$ cat src/rtl/seq_divider.sv
// Iterative restoring unsigned divider, one quotient bit per clock; done arrives WIDTH+1 cycles after start (cycle 1 on divide-by-zero).
// Backpressure: start is honoured only while busy=0 (IDLE or the DONE cycle); requests during RUN are dropped.
module seq_divider #(
  parameter int WIDTH = 16
) (
  input  logic             clk,
  input  logic             rst,
  input  logic             start,
  input  logic [WIDTH-1:0] dividend,
  input  logic [WIDTH-1:0] divisor,
  output logic             busy,
  output logic             done,
  output logic [WIDTH-1:0] quotient,
  output logic [WIDTH-1:0] remainder,
  output logic             div_by_zero
);

  localparam int CW = $clog2(WIDTH + 1);

  typedef enum logic [1:0] {IDLE, RUN, DONE} state_t;

  state_t           state_q, state_d;
  logic [CW-1:0]    cnt_q, cnt_d;
  logic [WIDTH-1:0] prem_q, prem_d;
  logic [WIDTH-1:0] dvd_q, dvd_d;
  logic [WIDTH-1:0] dvs_q, dvs_d;
  logic [WIDTH-1:0] quot_q, quot_d;
  logic [WIDTH-1:0] rem_q, rem_d;
  logic             dbz_q, dbz_d;

  logic             accept;
  logic             fits;
  logic             last_iter;
  logic [WIDTH:0]   shifted;
  logic [WIDTH:0]   diff;

  always_ff @(posedge clk) begin
    if (rst) begin
      state_q <= IDLE;
      cnt_q   <= '0;
      prem_q  <= '0;
      dvd_q   <= '0;
      dvs_q   <= '0;
      quot_q  <= '0;
      rem_q   <= '0;
      dbz_q   <= 1'b0;
    end else begin
      state_q <= state_d;
      cnt_q   <= cnt_d;
      prem_q  <= prem_d;
      dvd_q   <= dvd_d;
      dvs_q   <= dvs_d;
      quot_q  <= quot_d;
      rem_q   <= rem_d;
      dbz_q   <= dbz_d;
    end
  end

  always_comb begin
    state_d = state_q;
    case (state_q)
      IDLE, DONE: begin
        if (start) state_d = (divisor == '0) ? DONE : RUN;
        else       state_d = IDLE;
      end
      RUN:     if (last_iter) state_d = DONE;
      default: state_d = IDLE;
    endcase
  end

  always_comb begin
    busy = (state_q == RUN);
    done = (state_q == DONE);
  end

  assign accept    = start && (state_q != RUN);
  assign last_iter = (cnt_q == CW'(1));

  // Partial remainder is always < divisor, so in the (WIDTH+1)-bit difference
  // the top bit is set exactly when the trial subtraction went negative.
  assign shifted = {prem_q, dvd_q[WIDTH-1]};
  assign diff    = shifted - {1'b0, dvs_q};
  assign fits    = ~diff[WIDTH];

  always_comb begin
    cnt_d  = cnt_q;
    prem_d = prem_q;
    dvd_d  = dvd_q;
    dvs_d  = dvs_q;
    quot_d = quot_q;
    rem_d  = rem_q;
    dbz_d  = dbz_q;
    if (accept) begin
      if (divisor == '0) begin
        quot_d = '1;
        rem_d  = dividend;
        dbz_d  = 1'b1;
      end else begin
        dvd_d  = dividend;
        dvs_d  = divisor;
        prem_d = '0;
        cnt_d  = CW'(WIDTH);
      end
    end else if (state_q == RUN) begin
      prem_d = fits ? diff[WIDTH-1:0] : shifted[WIDTH-1:0];
      dvd_d  = {dvd_q[WIDTH-2:0], fits};
      cnt_d  = cnt_q - CW'(1);
      if (last_iter) begin
        quot_d = {dvd_q[WIDTH-2:0], fits};
        rem_d  = fits ? diff[WIDTH-1:0] : shifted[WIDTH-1:0];
        dbz_d  = 1'b0;
      end
    end
  end

  assign quotient    = quot_q;
  assign remainder   = rem_q;
  assign div_by_zero = dbz_q;

endmodule

$ cat config.mk
export PLATFORM = asap7
export DESIGN_NAME = seq_divider
export DESIGN_NICKNAME = d
export VERILOG_FILES = /design/src/rtl/seq_divider.sv
export SDC_FILE = /design/constraint.sdc
export NUM_CORES = 1
export LEC_CHECK = 0
export BUFFER_PORTS_ARGS = -buffer_cell BUFx2_ASAP7_75t_R
export CAP_MARGIN = 0
export CELL_PAD_IN_SITES_DETAIL_PLACEMENT = 1
export CELL_PAD_IN_SITES_GLOBAL_PLACEMENT = 1
export CORE_MARGIN = 2
export CORE_UTILIZATION = 50
export CORNER = TC
export DETAILED_ROUTE_END_ITERATION = 8
export GPL_ROUTABILITY_DRIVEN = 0
export PLACE_DENSITY_LB_ADDON = 0.1
export SYNTH_ARGS = -nofsm -noshare
export SYNTH_HDL_FRONTEND = slang
export SYNTH_SLANG_ARGS = --single-unit
$ cat constraint.sdc
# times in ps, capacitances in fF
create_clock -name clk -period 796 [get_ports clk]
set_clock_uncertainty 10 [all_clocks]
set_input_delay 238.8 -clock clk [delete_from_list [all_inputs] [get_ports clk]]
set_output_delay 238.8 -clock clk [all_outputs]
set_load 0.5 [all_outputs]
# Yosys cells after proc, flatten, opt, wreduce, memory -nomap -nowiden

Index checks and enable logic that the tools add are counted.

Flip-flop bits (word level): 88
Latch bits: 0
Bits in writable memories: 0
ROM bits: 0
Input port bits: 35
Output and inout bits: 35
Word-level logic and storage cells: 54
Memories: 0

Add/subtract/negate cells: 2
Multiply operators: 0
Div/mod/pow operators: 0
Magnitude comparators: 0
Equality and inequality tests: 7
Shift-type cells: 0
Muxes and demuxes: 26
Bitwise operators: 2
Reduce and logical (&&, ||, !) cells: 9

Operators with widths:

| cell                | number |
|---|---|
| $mux 16             | 15 |
| $sub 17x16->17      | 1 |
| $logic_not 16->1    | 1 |
| $mux 5              | 3 |
| $mux 2              | 3 |
| $ne 2x1->1 const B  | 3 |
| $eq 5x1->1 const B  | 1 |
| $sub 5x1->5 const B | 1 |
| $mux 1              | 4 |
| $pmux 2 s2          | 1 |
| $reduce_and 2->1    | 2 |
| $reduce_bool 2->1   | 2 |
| $reduce_and 3->1    | 1 |
| $eq 2x1->1 const B  | 1 |
| $eq 2x2->1 const B  | 1 |
| $logic_not 2->1     | 1 |
| $ne 2x2->1 const B  | 1 |
| $not 1->1           | 2 |
| $reduce_or 2->1     | 1 |
| $logic_and 1x1->1   | 1 |

# Depth between registers and ports, before layout

Gate-level depths: netlist (run 1).

Word-level depth: 5
Gate-level depth with buffers: 11
Mapped depth without buffers: 10

# Worst setup path after synthesis (run 1)

Ideal clock, no wire load.

Path type: input to register
Start point: input port divisor[9]
End point: register rem_q[7] (netlist: remainder[7])
Setup time: 17.4 ps
Arrival time: 509.4 ps
Required time: 768.6 ps
Path slack: 259.1 ps
Stages: 8
Path buffers: 2
Path through: OR4x1 > OR5x1 > OR3x1 > BUFx2 > NAND2x1 > BUFx2 > OA21x2 > OA21x2

Cells in the longest elaborated chain, start to end: 3

RTL lines:

| element                           | RTL line | RTL |
|---|---|---|
| start, declared                   | 10       | `input logic [WIDTH-1:0] divisor,` |
| $logic_not 16->1                  | 94       | `if (divisor == '0) begin` |
| $ne 2x1->1 (no source line)       | --       |  |
| $reduce_and 3->1 (no source line) | --       |  |
| end signal, assigned              | 54       | `rem_q <= rem_d;` |
| end, declared                     | 28       | `logic [WIDTH-1:0] rem_q, rem_d;` |

Every way passes these cells.
A chain may end at the register's enable or synchronous reset.

# Final worst setup path (run 1)

Start point: register state_q[0]
End point: output port busy

Cells in the longest elaborated chain, start to end: 1

RTL lines:

| element                | RTL line | RTL |
|---|---|---|
| start, declared        | 22       | `state_t state_q, state_d;` |
| start signal, assigned | 48       | `state_q <= state_d;` |
| $eq 2x1->1             | 72       | `busy = (state_q == RUN);` |
| end, declared          | 11       | `output logic busy,` |

Every way passes these cells.

==> impl_metrics.tcl, run 1 <==
set metrics [dict create \
    period_share_pct 74.0 \
    crit_arrival_ps 341 \
    dieHeight_um 16.6 \
    routedWlPerCell_um 2.59 \
    grt_pass1_vias 5739 \
    cts-hold-fix-buffers 0 \
    clockBufferDepth 2 \
    clock_sinks 88 \
    netlist.area_leader.share_pct 32.3 \
    p_sw_uw 165 \
    ys_seq_elements 88 \
    fillers 1110 \
    p_sw_share_pct 38.2 \
    grt_use_m2_pct 19.3 \
    dieArea_um2 276 \
    p_leak_uw 0.0717 \
    syn_area_um2 79.6 \
    maxCapViolCount 0 \
    grt_pass1_wl_um 3050 \
    m2_length_um 832 \
    areaGrowthSynthToFinish_pct 9.16 \
    place_area_um2 85.0 \
    port-buffer-count 69 \
    drive_gt1_share_pct 36.3 \
    critPathMaxStageDelay_ps 81 \
    synthTopCellsByCount "DFFHQNx1 (88), INVx1 (81), OA211x2 (64), NAND2x1 (54), AND3x1 (38)" \
    wl_um 1990 \
    rsz0062_at_grt "false" \
    drc 0 \
    drtAntennaViolNets 0 \
    path_cells "INVx1, NAND2x1, INVx1, BUFx2" \
    seqPwrFrac_pct 37.5 \
    cpMaxStageDelayCell "INVx1" \
    synth.most_common_cell "DFFHQNx1" \
    crit_buf_inv 3 \
    relSlewSlack_pct 17.8 \
    fin_crit_ps 589 \
    htreeDepth 3 \
    routed-wl-m3_um 985 \
    ys_types 36 \
    fin_ws_ps 207 \
    power_density_mw_per_mm2 4990 \
    synthTopCellsByArea "DFFHQNx1 (32%), OA211x2 (9.4%), AOI211x1 (7.9%)" \
    status "finished clean" \
    final_area_um2 86.9 \
    finalHoldViolations 0 \
    cp_top_family "buffers and inverters" \
    setup_viol 0 \
    die_x_um 16.6 \
    cts_tree "done" \
    fin_hold_ws_ps 48.5 \
    core_region_area_um2 156 \
    via_per_inst 7.85 \
    r2r_slack_ps 261 \
    grt.total_usage_pct 8.51 \
    detail_route.first_pass.iterations 4 \
    route.m4.wl_um 119 \
    slew_viol_final 0 \
    vias 6018 \
    synth_nets 658 \
    pre_cts_ws_ps 180 \
    power.internal_uw 268 \
    core.rowCount 46 \
    cts-resized-gates 0 \
    cts.reportedPaths.clkPinSlew_ps 31 \
    drt_iter0_markers 148 \
    grt-ovfl-total 0 \
    hpwl_um 1520 \
    m3_usage_pct 17.7 \
    io-pin-count 70 \
    clkPwrFrac_pct 18.2 \
    multi_input_area_um2 47.5 \
    vdd_drop_max_uv 1180 \
    busiest_layer "M2" \
    ys.flop_type "DFFHQNx1" \
    async_flop_share_pct 0 \
    ys_seq_area_share_pct 32.3 \
    hold_class "flop to flop" \
    n_antenna_cell 0 \
    final_core_util_pct 55.8 \
    grt_max_degree 45 \
    seq_area_um2 25.7 \
    syn_inst 622 \
    max_freq_ghz 1.70 \
    initial_utilization_pct 51.1 \
    fin_setup_tns_ps 0 \
    critPathLaunchType "flop" \
    yosys.area.top_type "DFFHQNx1" \
    cts_buffers 9 \
    path_class "flop to output port" \
    nNetsFinal 706 \
    cts_setup_buffers 0 \
    cpMostUsedCell "INVx1" \
    yosys_warnings 1 \
    clockRootBuffer "BUFx4" \
    tightest_slew_ps 263 \
    clk_latency_ps 68 \
    p_comb_share_pct 44.4 \
    path_max_fanout 17 \
    syn_area_per_cell_um2 0.128 \
    cp_data_required_time_ps 547 \
    end_kind "output port" \
    gr-usage-m4_pct 1.87 \
]
==> cell usage in the layout, fill, tap and decap left out, types with 3 or more instances in the layout <==
cell      netlist  layout
OR4x1          10      10
DFFHQNx1       88      88
AO221x1         4       4
AOI221x1        5       5
NAND2x1        54      54
XNOR2x2        20      20
OAI21x1         4       4
BUFx2          35      69
OR3x1          24      24
AOI211x1       36      36
AO211x2         3       3
OR2x2           6       6
BUFx3           2       5
OA211x2        64      64
AND2x2         26      26
AOI21x1         9       9
OR5x1           4       4
AO21x1         24      24
INVx1          81      81
XOR2x2          6       6
AO22x1         17      17
AND4x1          9       9
OA21x2         22      22
MAJx2           3       3
BUFx4           0       9
AO32x1          7       7
NOR2x1          9       9
AND3x1         38      38
==> cell families (layout without fill, tap and decap cells) <==
group / Yosys count / after routing / synth area share [%]
AOI/OAI and AO/OA: 199 / 199 / 32.3
xor gates and xnor gates: 27 / 27 / 5.46
adders and majority gates: 4 / 4 / 0.751
buffers and inverters: 119 / 172 / 8.06
DFF: 88 / 88 / 32.3
and+or+nand+nor: 185 / 185 / 21.2
==> flip-flops by register name (all words and copies together), names as in the netlist <==
name,flops
remainder,16
quotient,16
dvs_q,16
prem_q,16
dvd_q,16
div_by_zero,1
state_q,2
cnt_q,5
==> metal layers <==
metal,vias up,part of all wire (%)
M1,2325,-
M2,3385,42
M3,263,50
M4,45,6.0
M5,0,2.6
M6,0,0
M7,-,0
==> path summary, 6_finish.rpt <==
check	from	end	depth (start not counted)
worst max register to register	state_q[0]$_SDFFE_PP0P_	remainder[13]$_SDFFE_PP0P_	9
worst max-delay path	state_q[0]$_SDFFE_PP0P_	busy	4
worst min-delay path	quotient[0]$_SDFFE_PP0P_	quotient[0]$_SDFFE_PP0P_	1
worst min register to register	quotient[0]$_SDFFE_PP0P_	quotient[0]$_SDFFE_PP0P_	1
==> area by class of cell <==
| cell class | count | share of cell area (%) |
|---|---|---|
| multi-input combinational | 415 | 54.7 |
| sequential | 88 | 29.5 |
| timing repair buffer | 75 | 6.46 |
| inverter | 81 | 4.08 |
| tap | 92 | 3.09 |
| clock buffer | 10 | 1.19 |
| clock inverter | 6 | 0.957 |
==> power by group through the flow <==
stage | Sequential, uW | Clock, uW | Combinational [uW]
global placement | 168 | 0 | 189
global route | 163 | 83.5 | 200
CTS | 162 | 79.4 | 191
finish | 162 | 78.7 | 192
detailed placement | 168 | 0 | 191
floorplan | 163 | 0 | 172
==> through the flow <==
step | power, uW | std cells
floorplan | 335 | 622
global placement | 356 | 751
detailed placement | 358 | 751
CTS | 433 | 767
global route | 446 | 767
finish | 433 | 767
Note: power is estimated with default switching activity, not from simulation.
==> inputs of run 2 (changes only) <==
CORE_UTILIZATION = 47   (was 50)
clock period = 580 ps   (was 796 ps; I/O delays follow)
==> impl_metrics.tcl, run 2 (synthesis gave the netlist of run 1 again) <==
set metrics [dict create \
    min_from "quotient[0]$_SDFFE_PP0P_" \
    seqPwrFrac_pct 36.2 \
    r2r_slack_ps 99 \
    rr_worst_depth 9 \
    drt_iter0_markers 188 \
    cp_data_required_time_ps 624 \
    hpwl_um 1510 \
    place_area_um2 85.4 \
    detail_route.first_pass.iterations 6 \
    fin_setup_tns_ps 0 \
    crit_buf_inv 0 \
    cpMaxStageDelayCell "DFFHQNx1" \
    core.rowCount 47 \
    port-buffer-count 69 \
    cts-resized-gates 0 \
    clkPwrFrac_pct 20.9 \
    via_per_inst 7.90 \
    cts_buffers 9 \
    cts-hold-fix-buffers 0 \
    critPathLaunchType "flop" \
    routedWlPerCell_um 2.58 \
    grt_pass1_wl_um 3080 \
    min_to "quotient[0]$_SDFFE_PP0P_" \
    hold_class "flop to flop" \
    period_share_pct 82.9 \
    final_cell_mix "DFFHQNx1 (88), INVx1 (81), BUFx2 (69), OA211x2 (64), NAND2x1 (54)" \
    maxCapViolCount 0 \
    cts_setup_buffers 0 \
    final_common_cell "DFFHQNx1" \
    cts.reportedPaths.clkPinSlew_ps 30 \
    fin_ws_ps 99.0 \
    fin_crit_ps 481 \
    r2r_start "dvd_q[15]$_SDFFE_PP0P_" \
    nNetsFinal 709 \
    pre_cts_ws_ps 71.7 \
    grt-ovfl-total 0 \
    cp_top_family "compound AO/OA/AOI/OAI gates" \
    htreeDepth 3 \
    fillers 1156 \
    grt_max_degree 45 \
    areaGrowthSynthToFinish_pct 10.2 \
    min_path_cells 1 \
    grt.total_usage_pct 8.36 \
    rsz0062_at_grt "false" \
    drive_gt1_share_pct 36.6 \
    grt_pass1_vias 5717 \
    p_leak_uw 0.0730 \
    clk_latency_ps 67 \
    rr_endpoint "remainder[15]$_SDFFE_PP0P_" \
    p_sw_uw 228 \
    final_area_um2 87.7 \
    wl_um 1990 \
    path_class "flop to flop" \
    drc 0 \
    dieHeight_um 17.0 \
    path_max_fanout 15 \
    core_region_area_um2 164 \
    clockRootBuffer "BUFx4" \
    slew_viol_final 0 \
    critPathMaxStageDelay_ps 76 \
    p_sw_share_pct 37.0 \
    power_density_mw_per_mm2 7030 \
    crit_arrival_ps 525 \
    cts_tree "done" \
    vias 6099 \
    path_cells "AND2x2, FAx1, MAJx2, OA21x2, AOI21x1, OAI21x1, AO21x1, AO221x1, OA211x2" \
    die_x_um 17.0 \
    drtAntennaViolNets 0 \
    io-pin-count 70 \
    relSlewSlack_pct 13.1 \
    clockBufferDepth 2 \
    total_power_uw 616 \
    power.internal_uw 388 \
    n_antenna_cell 0 \
    initial_utilization_pct 48.6 \
    status "finished clean" \
    max_freq_ghz 2.08 \
    clock_sinks 88 \
    dieArea_um2 289 \
    finalHoldViolations 0 \
    vdd_drop_max_uv 1750 \
    tightest_slew_ps 278 \
    p_comb_share_pct 42.9 \
    end_kind "flop" \
    setup_viol 0 \
]
## run 2: per-layer routing
layer	track usage [%]	routed length [um]	vias to the layer above
M1	-	-	2331
M2	19.7	828	3418
M3	16.8	968	300
M4	1.91	140	50
M5	2.08	55	0
M6	0	0	0
M7	0	0	-
## run 2: layout make-up
cell class                 count  area (um^2)  area share, %
clock buffer                  11         1.56           1.78
multi-input combinational    415         47.5           54.2
clock inverter                 5        0.729          0.832
tap                           94         2.74           3.13
inverter                      81         3.54           4.04
timing repair buffer          78         5.93           6.77
sequential                    88         25.7           29.3
## run 2: power by group through the flow
stage / logic [uW] / registers [uW] / clock network, uW
global placement: 261 / 230 / 0
global route: 276 / 224 / 135
finish: 264 / 223 / 129
floorplan: 236 / 224 / 0
CTS: 264 / 222 / 130
detailed placement: 263 / 230 / 0
## run 2: through the flow
step	cells	hold slack (ps)	utilization, %
CTS	772	48.4	53.5
detailed placement	756	48.5	52.1
floorplan	622	45.8	-
global route	772	51.4	53.5
global placement	756	48.7	52.1
finish	772	48.3	53.5
## run 2: worst max-delay path by stage
stage,startpoint,endpoint,slack (ps),depth (start not counted)
floorplan,divisor[9],remainder[7]$_SDFFE_PP0P_,108,8
global placement,divisor[9],dvd_q[13]$_SDFFE_PP0P_,77,7
detailed placement,divisor[9],prem_q[15]$_SDFFE_PP0P_,72,8
CTS,dvd_q[15]$_SDFFE_PP0P_,prem_q[7]$_SDFFE_PP0P_,98,9
global route,dvd_q[15]$_SDFFE_PP0P_,prem_q[7]$_SDFFE_PP0P_,79,9
finish,dvd_q[15]$_SDFFE_PP0P_,remainder[15]$_SDFFE_PP0P_,99,9
==> inputs of run 3 (changes only) <==
CORE_UTILIZATION = 42   (was 47)
clock period = 430 ps   (was 580 ps; I/O delays follow)
==> impl_metrics.tcl, run 3 (synthesis gave the netlist of run 1 again) <==
set metrics [dict create \
    max_freq_ghz 2.40 \
    rsz0062_at_grt "false" \
    wl_um 2070 \
    cts.reportedPaths.clkPinSlew_ps 34 \
    path_cells "INVx1, FAx1, MAJx2, OA21x2, AOI21x1, OAI21x1, BUFx3, AND4x1, OR4x1, OA211x2" \
    critPathLaunchType "flop" \
    tightest_slew_ps 168 \
    core.rowCount 50 \
    path_class "flop to flop" \
    cts-resized-gates 0 \
    cts_buffers 9 \
    cpMaxStageDelayCell "DFFHQNx1" \
    die_x_um 17.8 \
    cts_setup_buffers 0 \
    vdd_drop_max_uv 2700 \
    drc 0 \
    drtAntennaViolNets 0 \
    setup_viol 0 \
    routedWlPerCell_um 2.58 \
    vias 6217 \
    path_max_fanout 13 \
    clock_sinks 88 \
    drive_gt1_share_pct 39.0 \
    hpwl_um 1610 \
    power_density_mw_per_mm2 9370 \
    dieArea_um2 316 \
    drt_iter0_markers 161 \
    cts_tree "done" \
    io-pin-count 70 \
    finalHoldViolations 0 \
    grt-ovfl-total 0 \
    core_region_area_um2 184 \
    htreeDepth 3 \
    end_kind "flop" \
    cp_data_required_time_ps 486 \
    period_share_pct 96.7 \
    rr_worst_depth 10 \
    route.m4.wl_um 151 \
    relSlewSlack_pct 47.5 \
    clockRootBuffer "BUFx4" \
    via_per_inst 7.72 \
    fin_setup_tns_ps 0 \
    port-buffer-count 69 \
    fin_crit_ps 416 \
    grt_max_degree 45 \
    grt_pass1_vias 5872 \
    total_power_uw 851 \
    clockBufferDepth 2 \
    initial_utilization_pct 43.1 \
    grt.total_usage_pct 7.78 \
    rr_endpoint "prem_q[6]$_SDFFE_PP0P_" \
    cts-hold-fix-buffers 0 \
    final_cell_mix "DFFHQNx1 (88), INVx1 (81), BUFx2 (69), OA211x2 (64), NAND2x1 (54)" \
    dieHeight_um 17.8 \
    m2_length_um 875 \
    r2r_slack_ps 14 \
    critPathMaxStageDelay_ps 66 \
    n_antenna_cell 0 \
    final_common_cell "DFFHQNx1" \
    hold_class "flop to flop" \
    cp-startpoint "dvs_q[1]$_SDFFE_PP0P_" \
    areaGrowthSynthToFinish_pct 14.1 \
    routed-wl-m3_um 987 \
    min_path_cells 1 \
    crit_end "prem_q[6]$_SDFFE_PP0P_" \
    nNetsFinal 736 \
    status "finished clean" \
    grt_pass1_wl_um 3190 \
    r2r_start "dvs_q[1]$_SDFFE_PP0P_" \
    p_leak_uw 0.0771 \
    maxCapViolCount 0 \
    clk_latency_ps 69 \
    detail_route.first_pass.iterations 4 \
    slew_viol_final 0 \
    crit_arrival_ps 472 \
]
run 3: through the flow:
| step | area, um^2 | hold WS (ps) | worst slack [ps] | utilization, % | cells |
|---|---|---|---|---|---|
| 4_1_cts | 90.8 | 49.4 | 20.5 | 49.2 | 805 |
| 3_5_place_dp | 88.0 | 48.6 | 8.34 | 47.7 | 789 |
| 5_1_grt | 90.8 | 51.1 | 7.75 | 49.2 | 805 |
| 6_report | 90.8 | 49.1 | 14.0 | 49.2 | 805 |
| 2_1_floorplan | 79.6 | 45.8 | 2.91 | - | 622 |
| 3_3_place_gp | 88.0 | 49.6 | 11.0 | 47.7 | 789 |
run 3: final cells by class:
cell class                      instances  area [um^2]
Inverter                               81         3.54
Sequential cell                        88         25.7
Timing Repair Buffer                  105         8.41
Multi-Input combinational cell        415         47.5
Clock inverter                          6         1.39
Fill cell                            1251         93.7
Tap cell                              100         2.92
Clock buffer                           10         1.36
run 3: worst min-delay path by stage:
stage,startpoint,to
4_1_cts,quotient[0]$_SDFFE_PP0P_,quotient[0]$_SDFFE_PP0P_
3_5_place_dp,remainder[4]$_SDFFE_PP0P_,remainder[4]$_SDFFE_PP0P_
2_1_floorplan,quotient[0]$_SDFFE_PP0P_,quotient[0]$_SDFFE_PP0P_
5_1_grt,remainder[4]$_SDFFE_PP0P_,remainder[4]$_SDFFE_PP0P_
3_3_place_gp,quotient[0]$_SDFFE_PP0P_,quotient[0]$_SDFFE_PP0P_
6_report,remainder[4]$_SDFFE_PP0P_,remainder[4]$_SDFFE_PP0P_
run 3: layer usage:
metal / GRT usage [%] / vias up / part of all wire (%)
M7: 0 / - / 0
M5: 2.14 / 0 / 2.9
M6: 0 / 0 / 0
M3: 15.3 / 306 / 48
M1: - / 2384 / -
M4: 1.84 / 48 / 7.3
M2: 18.5 / 3479 / 42
run 3: critical path: cells and delay by family (launching register included):
kind | cells | cell delay [ps]
flip-flops | 1 | 66
adder cells (fa/ha/maj) | 2 | 79
AO/OA/AOI/OAI | 4 | 112
buffers and inverters | 2 | 67
AND/OR/NAND/NOR | 2 | 76
run 3: report_power, final:
group          internal (uW)  total [uW]  switching, uW
Sequential               272         295           23.1
Combinational            185         379            193
Clock                   72.6         176            104
